`src/rtl/full_st0_ctrl_seq_pkg.sv`:
```
// Shared types and default dimensions for the stage-0 sequencer of the
// fully-connected layer. The output controller uses the same constants.
package full_st0_ctrl_seq_pkg;

  localparam int DEF_IN_LEN   = 6;
  localparam int DEF_NUM_ROWS = 12;
  localparam int DEF_PIPE_LAT = 5;
  localparam int DEF_PRE_LAT  = 3;

  typedef enum logic [2:0] {
    IDLE,
    LOAD,
    RUN,
    DRAIN,
    DONE
  } seq_state_e;

endpackage

```
`src/rtl/full_st0_vld_delay.sv`:
```
// Fixed-depth shift register with asynchronous active-low clear.
// any_set reports whether any stage still holds a non-zero value.
module full_st0_vld_delay #(
  parameter int DEPTH = 1,
  parameter int WIDTH = 1
) (
  input  logic             clk,
  input  logic             rst_n,
  input  logic [WIDTH-1:0] din,
  output logic [WIDTH-1:0] dout,
  output logic             any_set
);

  logic [WIDTH-1:0] sr_q [DEPTH];
  logic [WIDTH-1:0] sr_d [DEPTH];

  // Next contents: new value enters stage 0, every other stage takes its predecessor.
  always_comb begin
    sr_d[0] = din;
    for (int i = 1; i < DEPTH; i++) begin
      sr_d[i] = sr_q[i-1];
    end
  end

  // Stage registers; reset empties the whole line at once.
  always_ff @(posedge clk or negedge rst_n) begin
    if (!rst_n) begin
      for (int i = 0; i < DEPTH; i++) begin
        sr_q[i] <= '0;
      end
    end else begin
      sr_q <= sr_d;
    end
  end

  // Occupancy flag, used to decide when in-flight results have left.
  always_comb begin
    any_set = 1'b0;
    for (int i = 0; i < DEPTH; i++) begin
      any_set = any_set | (|sr_q[i]);
    end
  end

  assign dout = sr_q[DEPTH-1];

endmodule

```
`src/rtl/full_st0_ctrl_seq.sv`:
```
// Stage-0 sequencer: counts input-vector writes, then walks every tap row
// and data address, producing read strobes and pipeline-aligned markers.
// Optional feature: define FULL_ST0_SEQ_STALL_EN to let stage_0_data_out_rdy
// hold off the start of a new row.
module full_st0_ctrl_seq
  import full_st0_ctrl_seq_pkg::*;
#(
  parameter int IN_LEN   = DEF_IN_LEN,
  parameter int NUM_ROWS = DEF_NUM_ROWS,
  parameter int PIPE_LAT = DEF_PIPE_LAT,
  parameter int PRE_LAT  = DEF_PRE_LAT
) (
  input  logic       clk,
  input  logic       reset,
  input  logic       data_valid,
  output logic [5:0] data_write_addr,
  output logic [5:0] data_read_addr,
  output logic [3:0] tap_address,
  output logic       active_normal,
  output logic       active_start_d,
  output logic       active_pre,
  output logic       active,
  output logic [3:0] bias_wr_address,
  output logic       read_finish,
  input  logic       stage_0_data_out_rdy,
  output logic       busy,
  output logic       overrun
);

  localparam int BEAT_W = (IN_LEN > 1) ? $clog2(IN_LEN) : 1;

  seq_state_e        state_q, state_d;
  logic [5:0]        wcnt_q, wcnt_d;
  logic [BEAT_W-1:0] beat_q, beat_d;
  logic [3:0]        row_q, row_d;
  logic              overrun_q, overrun_d;
  logic              issue;
  logic              hold;
  logic              start_mark, last_mark, finish_mark;
  logic              pipe_any;
  logic              unused_start_any, unused_pre_any, unused_fin_any, unused_bias_any;

`ifdef FULL_ST0_SEQ_STALL_EN
  assign hold = (beat_q == '0) && !stage_0_data_out_rdy;
`else
  logic unused_rdy;
  assign unused_rdy = stage_0_data_out_rdy;
  assign hold = 1'b0;
`endif

  // Frame sequencing: write counting in LOAD, row/beat walk in RUN, then drain.
  always_comb begin
    state_d   = state_q;
    wcnt_d    = wcnt_q;
    beat_d    = beat_q;
    row_d     = row_q;
    overrun_d = overrun_q;
    issue     = 1'b0;
    if (data_valid && (state_q != LOAD)) begin
      overrun_d = 1'b1;
    end
    case (state_q)
      IDLE: state_d = LOAD;
      LOAD: begin
        if (data_valid) begin
          if (wcnt_q == 6'(IN_LEN - 1)) begin
            wcnt_d  = '0;
            state_d = RUN;
          end else begin
            wcnt_d = wcnt_q + 6'd1;
          end
        end
      end
      RUN: begin
        if (!hold) begin
          issue = 1'b1;
          if (beat_q == BEAT_W'(IN_LEN - 1)) begin
            beat_d = '0;
            if (row_q == 4'(NUM_ROWS - 1)) begin
              row_d   = '0;
              state_d = DRAIN;
            end else begin
              row_d = row_q + 4'd1;
            end
          end else begin
            beat_d = beat_q + BEAT_W'(1);
          end
        end
      end
      DRAIN: begin
        if (!pipe_any) begin
          state_d = DONE;
        end
      end
      DONE:    state_d = LOAD;
      default: state_d = IDLE;
    endcase
  end

  // Sequencer registers; reset aborts any frame in progress.
  always_ff @(posedge clk or negedge reset) begin
    if (!reset) begin
      state_q   <= IDLE;
      wcnt_q    <= '0;
      beat_q    <= '0;
      row_q     <= '0;
      overrun_q <= 1'b0;
    end else begin
      state_q   <= state_d;
      wcnt_q    <= wcnt_d;
      beat_q    <= beat_d;
      row_q     <= row_d;
      overrun_q <= overrun_d;
    end
  end

  assign start_mark  = issue && (beat_q == '0);
  assign last_mark   = issue && (beat_q == BEAT_W'(IN_LEN - 1));
  assign finish_mark = last_mark && (row_q == 4'(NUM_ROWS - 1));

  assign active_normal   = issue;
  assign data_write_addr = wcnt_q;
  assign data_read_addr  = 6'(beat_q);
  assign tap_address     = row_q;
  assign busy            = (state_q == RUN) || (state_q == DRAIN) || (state_q == DONE);
  assign overrun         = overrun_q;

  full_st0_vld_delay #(.DEPTH(1), .WIDTH(1)) u_start_dly (
    .clk(clk), .rst_n(reset), .din(start_mark), .dout(active_start_d), .any_set(unused_start_any)
  );

  full_st0_vld_delay #(.DEPTH(PRE_LAT), .WIDTH(1)) u_pre_dly (
    .clk(clk), .rst_n(reset), .din(last_mark), .dout(active_pre), .any_set(unused_pre_any)
  );

  full_st0_vld_delay #(.DEPTH(PIPE_LAT), .WIDTH(1)) u_act_dly (
    .clk(clk), .rst_n(reset), .din(last_mark), .dout(active), .any_set(pipe_any)
  );

  full_st0_vld_delay #(.DEPTH(PIPE_LAT), .WIDTH(1)) u_fin_dly (
    .clk(clk), .rst_n(reset), .din(finish_mark), .dout(read_finish), .any_set(unused_fin_any)
  );

  full_st0_vld_delay #(.DEPTH(PIPE_LAT - 1), .WIDTH(4)) u_bias_dly (
    .clk(clk), .rst_n(reset), .din(row_q), .dout(bias_wr_address), .any_set(unused_bias_any)
  );

endmodule

```
`config.mk`:
```
export PLATFORM = asap7
export DESIGN_NAME = full_st0_ctrl_seq
export DESIGN_NICKNAME = d
export VERILOG_FILES = /design/src/rtl/full_st0_ctrl_seq_pkg.sv /design/src/rtl/full_st0_vld_delay.sv /design/src/rtl/full_st0_ctrl_seq.sv
export SDC_FILE = /design/constraint.sdc
export NUM_CORES = 1
export LEC_CHECK = 0
export BUFFER_PORTS_ARGS = -buffer_cell BUFx2_ASAP7_75t_R
export CAP_MARGIN = 30
export CORE_MARGIN = 1
export CORE_UTILIZATION = 49
export CORNER = BC
export DETAILED_ROUTE_END_ITERATION = 8
export HOLD_SLACK_MARGIN = 15.0
export PLACE_DENSITY_LB_ADDON = 0.25
export SYNTH_ARGS = -nofsm -noshare
export SYNTH_HDL_FRONTEND = slang
export SYNTH_SLANG_ARGS = --single-unit
```
`constraint.sdc`:
```
# times in ps, capacitances in fF
create_clock -name clk -period 180 [get_ports clk]
set_input_delay 9 -clock clk [delete_from_list [all_inputs] [get_ports clk]]
set_output_delay 9 -clock clk [all_outputs]
set_load 2 [all_outputs]
```
* After elaboration in Yosys (flattened, before gate mapping) *
Cells that the tools add are included.

storage, ports and cells
  output and inout bits = 27
  flip-flop bits (word level) = 44
  logic and storage cells = 62
  bits of input ports = 4

cells by class
  reductions and logical operators = 12
  eq/ne operators = 13
  bitwise operators = 4
  add/subtract/negate cells = 3
  mux-type cells = 10

operators with widths
  operator                                                               count
  3-bit 2-to-1 mux                                                       6
  3-bit case mux with 4 select lines                                     1
  2-bit != test, second input constant                                   5
  6-bit by 1-bit adder with 6-bit output, second input constant          1
  3-bit by 2-bit equality test with 1-bit output, second input constant  2
  3-bit equality test, second input constant                             2
  6-bit by 3-bit equality test with 1-bit output, second input constant  1
  3-bit logical NOT                                                      2
  6-bit 2-to-1 mux                                                       1
  5-bit AND reduction                                                    1
  4-bit by 1-bit adder with 4-bit output, second input constant          1
  4-bit equality test, second input constant                             1
  1-bit logical AND                                                      4
  4-bit 2-to-1 mux                                                       1
  1-bit bitwise OR                                                       4
  2-bit AND reduction                                                    2
  3-bit by 1-bit adder with 3-bit output, second input constant          1
  3-bit by 1-bit equality test with 1-bit output, second input constant  1
  3-bit by 1-bit != test with 1-bit output, second input constant        1
  1-bit logical OR                                                       2
  2-bit OR reduction                                                     1
  1-bit 2-to-1 mux                                                       1

* Logic depth before layout (Yosys ltp) *
Gate-level depths: netlist of the first run.

  depth in word-level cells = 6
  depth in mapped cells = 6
  depth with buffers taken out = 4

* Cells and area by module *
From an unflattened synthesis of the first run, not the netlist that was laid out.

second synthesis, totals
  cell total of the unflattened synthesis = 171
  area, all modules = 27.629 µm²

by module, submodules not included
  module                               cells an instance  instances  area an instance (µm²)  sequential area each (µm²)
  full_st0_ctrl_seq                    95                 1          13.457                  6.444
  full_st0_vld_delay at u_bias_dly     38                 1          7.334                   6.065
  full_st0_vld_delay at u_act_dly ...  13                 2          2.333                   1.895
  full_st0_vld_delay at u_pre_dly      8                  1          1.604                   1.137
  full_st0_vld_delay at u_start_dly    4                  1          0.569                   0.379

* Least setup slack after synthesis of the first run *
No wires, ideal clock.

  kind = register to register
  from = register state_q[1]
  to = register row_q[0] (netlist: tap_address[0])
  arrival = 150.2 ps
  path buffers = 0
  required time = 165.3 ps
  path slack = 15.1 ps
  setup time = 14.7 ps
  period minus slack after synthesis = 164.9 ps
  cell stages (with the launch flop) = 5
  cell sequence = DFFASRHQNx1 INVx1 AND4x2 AND3x4 XNOR2x2

on the way
  cells in the longest elaborated chain, start to end = 2

ends and longest elaborated chain
  item                                            line                      source
  from (decl)                                     full_st0_ctrl_seq.sv:32   seq_state_e state_q, state_d;
  from (signal assigned)                          full_st0_ctrl_seq.sv:109  state_q <= state_d;
  3-bit by 2-bit equality test with 1-bit output  full_st0_ctrl_seq.sv:62   case (state_q)
  2-bit AND reduction (no source line)            -
  to (signal assigned)                            full_st0_ctrl_seq.sv:112  row_q <= row_d;
  to (decl)                                       full_st0_ctrl_seq.sv:35   logic [3:0] row_q, row_d;

Every way passes these cells.
A chain may end at the register's enable or synchronous reset.

* Final worst setup path of the first run *
  from = register state_q[2]
  to = register row_q[1] (netlist: tap_address[1])

The elaborated chain is that of the path after synthesis.

==> flow_metrics.py, run 1 <==
metrics = {
    "timing": {
        "fin_crit_sh_pct": 98.5,
        "clock-skew-final_ps": 3.19,
        "slew_viol_final": 0,
        "layout_setup_ws_ps": 2.71,
        "setup_viol": 0,
        "period_minus_slack_ps": 177,
        "slew_headroom_pct": 55.7,
        "tightestPinTransition_ps": 142,
        "max_freq_mhz": 5640,
        "hold_viol": 0,
    },
    "route": {
        "drt_iter0_drc": 22,
        "m4WireLength_um": 26,
        "final_antenna_net_count": 0,
        "wl_per_cell_um": 1.16,
        "drt-m2-wl_um": 129,
        "vias": 1517,
        "drt_pre_antenna_iters": 3,
        "remaining_drc_errors": 0,
        "via_per_inst": 5.11,
        "m3_length_um": 171,
        "wl_um": 344,
    },
    "floorplan": {
        "start_util_pct": 51.0,
        "io_pins": 31,
        "core_um2": 50.8,
        "dieArea_um2": 86.0,
        "rows": 26,
        "die_h_um": 9.27,
        "die_w_um": 9.27,
    },
    "setup_path": {
        "arrival_ps": 204,
        "r2r-end": "tap_address[1]",
        "setup.worst_path.end_class": "flop",
        "worstPathMaxFanout": 6,
        "crit_type": "reg2reg",
        "regToRegStartpoint": "state_q[2]",
        "worst_ep_required_time_ps": 206,
        "worstRegToRegCells": 6,
        "rrSetupSlack_ps": 3,
        "startpoint_type": "flop",
    },
    "cts": {
        "cts_buffers": 5,
        "cts_tree": "done",
        "cts.sink_count": 44,
        "insertion_delay_ps": 39,
        "cts_max_level": 2,
        "clock_path_buffers": 2,
        "cts_root_buffer": "BUFx2",
        "cts.clk_slew.worst_paths_ps": 28,
    },
    "layout": {
        "area_delta_synth_final_pct": 26.3,
        "layout-drive-gt1-share_pct": 29.8,
        "nNetsFinal": 249,
        "antennaDiodeCount": 0,
    },
    "pwr": {
        "leakagePower_nw": 15.0,
        "combPwrFrac_pct": 30.5,
        "internal-power_w": 0.000467,
        "seqPwrFrac_pct": 42.4,
        "powerDensity_nw_per_um2": 21900,
        "p_clk_share_pct": 27.1,
        "total_power_w": 0.000717,
        "ir_worst_vdd_v": 0.00536,
        "p_sw_w": 0.000250,
        "swShare_pct": 34.9,
    },
    "global_routing": {
        "grt_use_total_pct": 5.42,
        "grt_pass1_vias": 1425,
        "grt_max_degree": 45,
        "grt_pass1_wl_um": 603,
        "grt_overflow": 0,
    },
    "synthesis": {
        "ys_types": 27,
        "ys_ff_latch": 44,
        "yosysWarnings": 1,
        "ys_seq_area_share_pct": 64.3,
        "syn_inst": 158,
        "syn_avg_cell_area_um2": 0.164,
        "synth_area_um2": 25.9,
    },
    "placed_design": {
        "numPortBuffers": 26,
        "place_congestion": 0.529,
        "hpwl_um": 253,
        "place_ws_ps": 13.0,
    },
    "min_path": {
        "hold_end": "overrun",
        "worstHoldStart": "data_valid",
        "min_path_type": "in2reg",
        "min_path_cells": 5,
    },
    "job": {
        "cap_violations": 0,
    },
    "status": {
        "run_status": "finished clean",
    },
}
[sequential cells by signal, summed over array words and instances, names as in the netlist, 3 cells and up]
register and cells:
data_write_addr 6, u_bias_dly.dout 4, beat_q 3, u_act_dly.sr_d 4, u_bias_dly.sr_d 12, u_fin_dly.sr_d 4, state_q 3, tap_address 4
[power by group through the flow]
stage / sequential (W) / clock [W] / combinational [W]
after floorplan: 0.000313 / 0 / 0.000150
after global placement: 0.000314 / 0 / 0.000205
after detailed placement: 0.000314 / 0 / 0.000207
after CTS: 0.000304 / 0.000196 / 0.000217
after global routing: 0.000307 / 0.000204 / 0.000230
final: 0.000304 / 0.000194 / 0.000219
[area by class of cell]
class / count / area [um^2]
inverters: 47 / 2.14
flip-flops and latches: 44 / 16.7
clock inverters: 1 / 0.0875
fillers: 302 / 18.1
multi-input cells: 55 / 6.11
clock buffers: 6 / 0.598
well taps: 52 / 1.52
tie cells: 47 / 2.06
repair buffers: 45 / 3.54
[kinds of logic after synthesis]
group | count (synthesis) | share of synthesized area, %
buffers and inverters | 57 | 11.8
DFF | 44 | 64.3
and+or+nand+nor | 39 | 15.2
AOI/OAI and AO/OA | 10 | 4.50
xor gates and xnor gates | 6 | 3.82
other | 2 | 0.337
[cell usage after synthesis]
cell	instances	area [um^2]
DFFASRHQNx1	44	16.7
INVx1	44	1.92
BUFx2	7	0.510
NAND2x1	6	0.525
OAI21x1	6	0.700
OR3x1	6	0.525
AND3x1	4	0.350
NOR2x1	4	0.350
OR5x1	4	0.467
XNOR2x2	4	0.642
AND2x2	3	0.262
AO21x1	3	0.262
BUFx6f	3	0.437
OR4x1	3	0.306
OR4x2	3	0.350
INVx2	2	0.117
XNOR2x1	2	0.350
AND3x4	1	0.204
AND4x2	1	0.117
AOI221x1	1	0.204
INVx3	1	0.0729
NAND2x2	1	0.146
OR2x2	1	0.0875
OR2x4	1	0.117
OR3x4	1	0.131
TIEHIx1	1	0.0437
TIELOx1	1	0.0437
[repair_timing]
item	4_1_cts	5_1_grt
cloned	0	0
gates resized for setup	2	2
pin swaps	1	1
hold endpoints to repair	49	6
hold buffers	5	1
setup buffers	3	4
endpoints found under the setup margin	2	2
[worst max-delay path by stage]
stage	from	to	slack, ps
finish	state_q[2]	tap_address[1]	3
global route	state_q[2]	tap_address[1]	-0.6
CTS	state_q[1]	active_normal	0.4
detailed placement	state_q[0]	tap_address[1]	13
global placement	state_q[0]	tap_address[1]	13
floorplan	state_q[1]	tap_address[0]	15
[per-stage QoR]
stage	cell area [um^2]	util, %	setup TNS [ps]	instances	hold WS (ps)
global placement	31.0	61.0	0	278	25.3
floorplan	27.9	-	0	203	-7.90
CTS	32.3	63.5	0	292	15.4
global route	32.7	64.4	-0.682	297	17.0
detailed placement	31.0	61.0	0	278	25.5
finish	32.7	64.4	0	297	17.6
[layer usage]
metal,GRT usage [%],part of all wire [%],vias to the layer above
M1,-,-,587
M2,11.2,38,855
M3,10.6,50,58
M4,2.50,7.6,17
M5,2.47,4.9,0
M6,0,0,0
M7,0,0,-
[critical path, cell delays in order (launching register included)]
cell	delay, ps
DFFASRHQNx1	52
BUFx3	17
INVx1	5
OR3x2	25
BUFx3	18
OR5x1	37
XNOR2x1	10
[placed cells by master (no fill, tap or decap), drive strengths merged]
cell type  instances
NAND2              7
AND4               1
XNOR2              6
BUF               51
OR3                7
AOI221             1
AND2               3
INV               48
OR4                6
AO21               3
OAI21              6
DFFASRHQN         44
TIELO              3
TIEHI             44
NOR2               4
OR2                2
OR5                4
AND3               5
Power figures use the tool's default switching activity.
==> run 2: changes to the inputs <==
--- a/config.mk
+++ b/config.mk
@@ -13,5 +13,5 @@
 export DETAILED_ROUTE_END_ITERATION = 8
 export HOLD_SLACK_MARGIN = 15.0
-export PLACE_DENSITY_LB_ADDON = 0.25
+export PLACE_DENSITY_LB_ADDON = 0.05
 export SYNTH_ARGS = -nofsm -noshare
 export SYNTH_HDL_FRONTEND = slang
==> constraint.sdc (replaced) <==
# times in ps, capacitances in fF
create_clock -name clk -period 180 [get_ports clk]
set_input_delay 9 -clock clk [delete_from_list [all_inputs] [get_ports clk]]
set_output_delay 9 -clock clk [all_outputs]
set_load 0.5 [all_outputs]
==> run 2 against run 1 <==
Net effect: the run now ends with negative setup slack unresolved; largest power group unchanged; critical path type is now reg2out; sequential power is essentially flat; setup slack worse by 8.2 ps; first-iteration DRC count fell by 55%.
==> flow_metrics.py, run 2 (synthesized netlist as in run 1, its figures left out) <==
metrics = {
    "status": {
        "run_status": "complete, but fails checks",
        "violations": "negative setup slack",
    },
    "setup_path": {
        "worstPathMaxFanout": 5,
        "crit_top_cell": "BUFx3",
        "critical-path-top-delay-family": "flip-flops",
        "rrSetupSlack_ps": 4,
        "crit_chain": "INVx1 > BUFx3 > OR3x4 > NAND2x1 > BUFx3",
        "worst_ep_required_time_ps": 171,
        "path_depth": 5,
        "regToRegStartpoint": "state_q[1]",
        "path_buf_inv": 3,
        "startpoint_type": "flop",
        "cp-startpoint": "state_q[1]",
        "setup.worst_path.end_class": "output port",
        "crit_type": "reg2out",
        "cpPeakStageDelay_ps": 56,
        "r2r-end": "data_write_addr[5]",
        "worstRegToRegCells": 5,
        "arrival_ps": 176,
        "cp_slowest_cell": "DFFASRHQNx1",
    },
    "layout": {
        "final_cells": 299,
        "multi_input_area_um2": 6.11,
        "nNetsFinal": 250,
        "nFillCells": 272,
        "layout_common_cells": "44 x INVx1, 44 x DFFASRHQNx1, 44 x TIEHIx1",
        "area_delta_synth_final_pct": 26.4,
        "seq_area_um2": 16.7,
        "layout-drive-gt1-share_pct": 30.0,
        "fin_area_um2": 32.8,
        "antennaDiodeCount": 0,
        "largest_register_ffs": 12,
    },
    "timing": {
        "hold_viol": 0,
        "hold_ws_ps": 21.4,
        "max_freq_mhz": 5390,
        "layout_setup_ws_ps": -5.46,
        "fin_crit_sh_pct": 103,
        "setup_viol": 1,
        "tightestPinTransition_ps": 145,
        "slew_viol_final": 0,
        "slew_headroom_pct": 54.8,
        "period_minus_slack_ps": 185,
        "rsz0062_at_grt": "yes",
        "clock-skew-final_ps": 4.11,
    },
    "route": {
        "via_per_inst": 5.01,
        "final_antenna_net_count": 0,
        "wl_per_cell_um": 1.23,
        "vias": 1498,
        "drt_pre_antenna_iters": 3,
        "wl_um": 369,
        "drt_iter0_drc": 10,
        "remaining_drc_errors": 0,
    },
    "placed_design": {
        "numPortBuffers": 26,
        "place_congestion": 0.537,
        "dpl_cell_area_um2": 31.0,
        "hpwl_um": 268,
        "dp_cells": 278,
        "place_ws_ps": 14.0,
    },
    "cts": {
        "insertion_delay_ps": 41,
        "cts_max_level": 2,
        "cts.sink_count": 44,
        "cts_root_buffer": "BUFx2",
        "cts.clk_slew.worst_paths_ps": 32,
        "cts_tree": "done",
        "clock_path_buffers": 2,
        "cts_buffers": 5,
    },
    "pwr": {
        "total_power_w": 0.000686,
        "internal-power_w": 0.000438,
        "p_clk_share_pct": 26.4,
        "powerDensity_nw_per_um2": 20900,
        "ir_worst_vdd_v": 0.00578,
        "combPwrFrac_pct": 29.0,
        "seqPwrFrac_pct": 44.6,
        "leakagePower_nw": 14.8,
        "swShare_pct": 36.2,
        "p_sw_w": 0.000248,
    },
    "job": {
        "cap_violations": 0,
    },
    "min_path": {
        "min_path_type": "in2async",
    },
    "floorplan": {
        "core_um2": 50.8,
        "start_util_pct": 51.0,
        "io_pins": 31,
        "die_h_um": 9.27,
        "dieArea_um2": 86.0,
        "die_w_um": 9.27,
        "rows": 26,
    },
    "global_routing": {
        "grt_pass1_wl_um": 620,
        "grt_pass1_vias": 1493,
        "grt_use_total_pct": 5.63,
        "grt_overflow": 0,
        "grt_max_degree": 45,
    },
}
## run 2: cell count changes in the layout (fill, tap and decap cells not counted), sizes merged
cell and change:
INV +2
## run 2: layer usage
metal	part of all wire, %	global-route usage [%]	wire, um
M3	51	11.7	190
M2	36	10.8	132
M6	0	0	0
M4	8.9	3.02	33
M5	3.3	2.12	12
M7	0	0	0
## run 2: power by group through the flow
stage          clock [W]  combinational [W]  sequential (W)
6_report        0.000182           0.000199        0.000306
3_3_place_gp           0           0.000186        0.000314
4_1_cts         0.000185           0.000198        0.000306
2_1_floorplan          0           0.000132        0.000313
3_5_place_dp           0           0.000187        0.000316
5_1_grt         0.000195           0.000210        0.000308
## run 2: final cells by class
class                      count  share of cell area (%)
clock buffer                   5                    1.11
inverter                      47                    6.54
sequential                    44                    50.9
multi-input combinational     55                    18.6
tap                           52                    4.63
tie                           47                    6.27
clock inverter                 3                   0.845
timing repair buffer          46                    11.1
## run 2: worst min-delay path, cell delays in order
cell,delay (ps)
BUFx2,10
BUFx2,11
BUFx2,11
BUFx2,53
## run 2: worst max path at each step
stage | endpoint | slack, ps
3_3_place_gp | tap_address[0] | 15
5_1_grt | busy | -13
3_5_place_dp | data_write_addr[5] | 14
6_report | busy | -5
2_1_floorplan | tap_address[0] | 15
4_1_cts | busy | -7
## run 2: per-stage QoR
step | TNS [ps] | utilization [%]
6_report | -5.46 | 64.5
5_1_grt | -14.6 | 64.5
4_1_cts | -6.53 | 64.1
3_5_place_dp | 0 | 61.0
3_3_place_gp | 0 | 61.0
2_1_floorplan | 0 | -
## run 2: what timing repair did
action	in CTS	in global routing
gates resized for setup	4	2
hold buffers	7	0
endpoints found under the setup margin	2	3
pin swaps	1	3
setup buffers	4	2
hold endpoints to repair	49	0
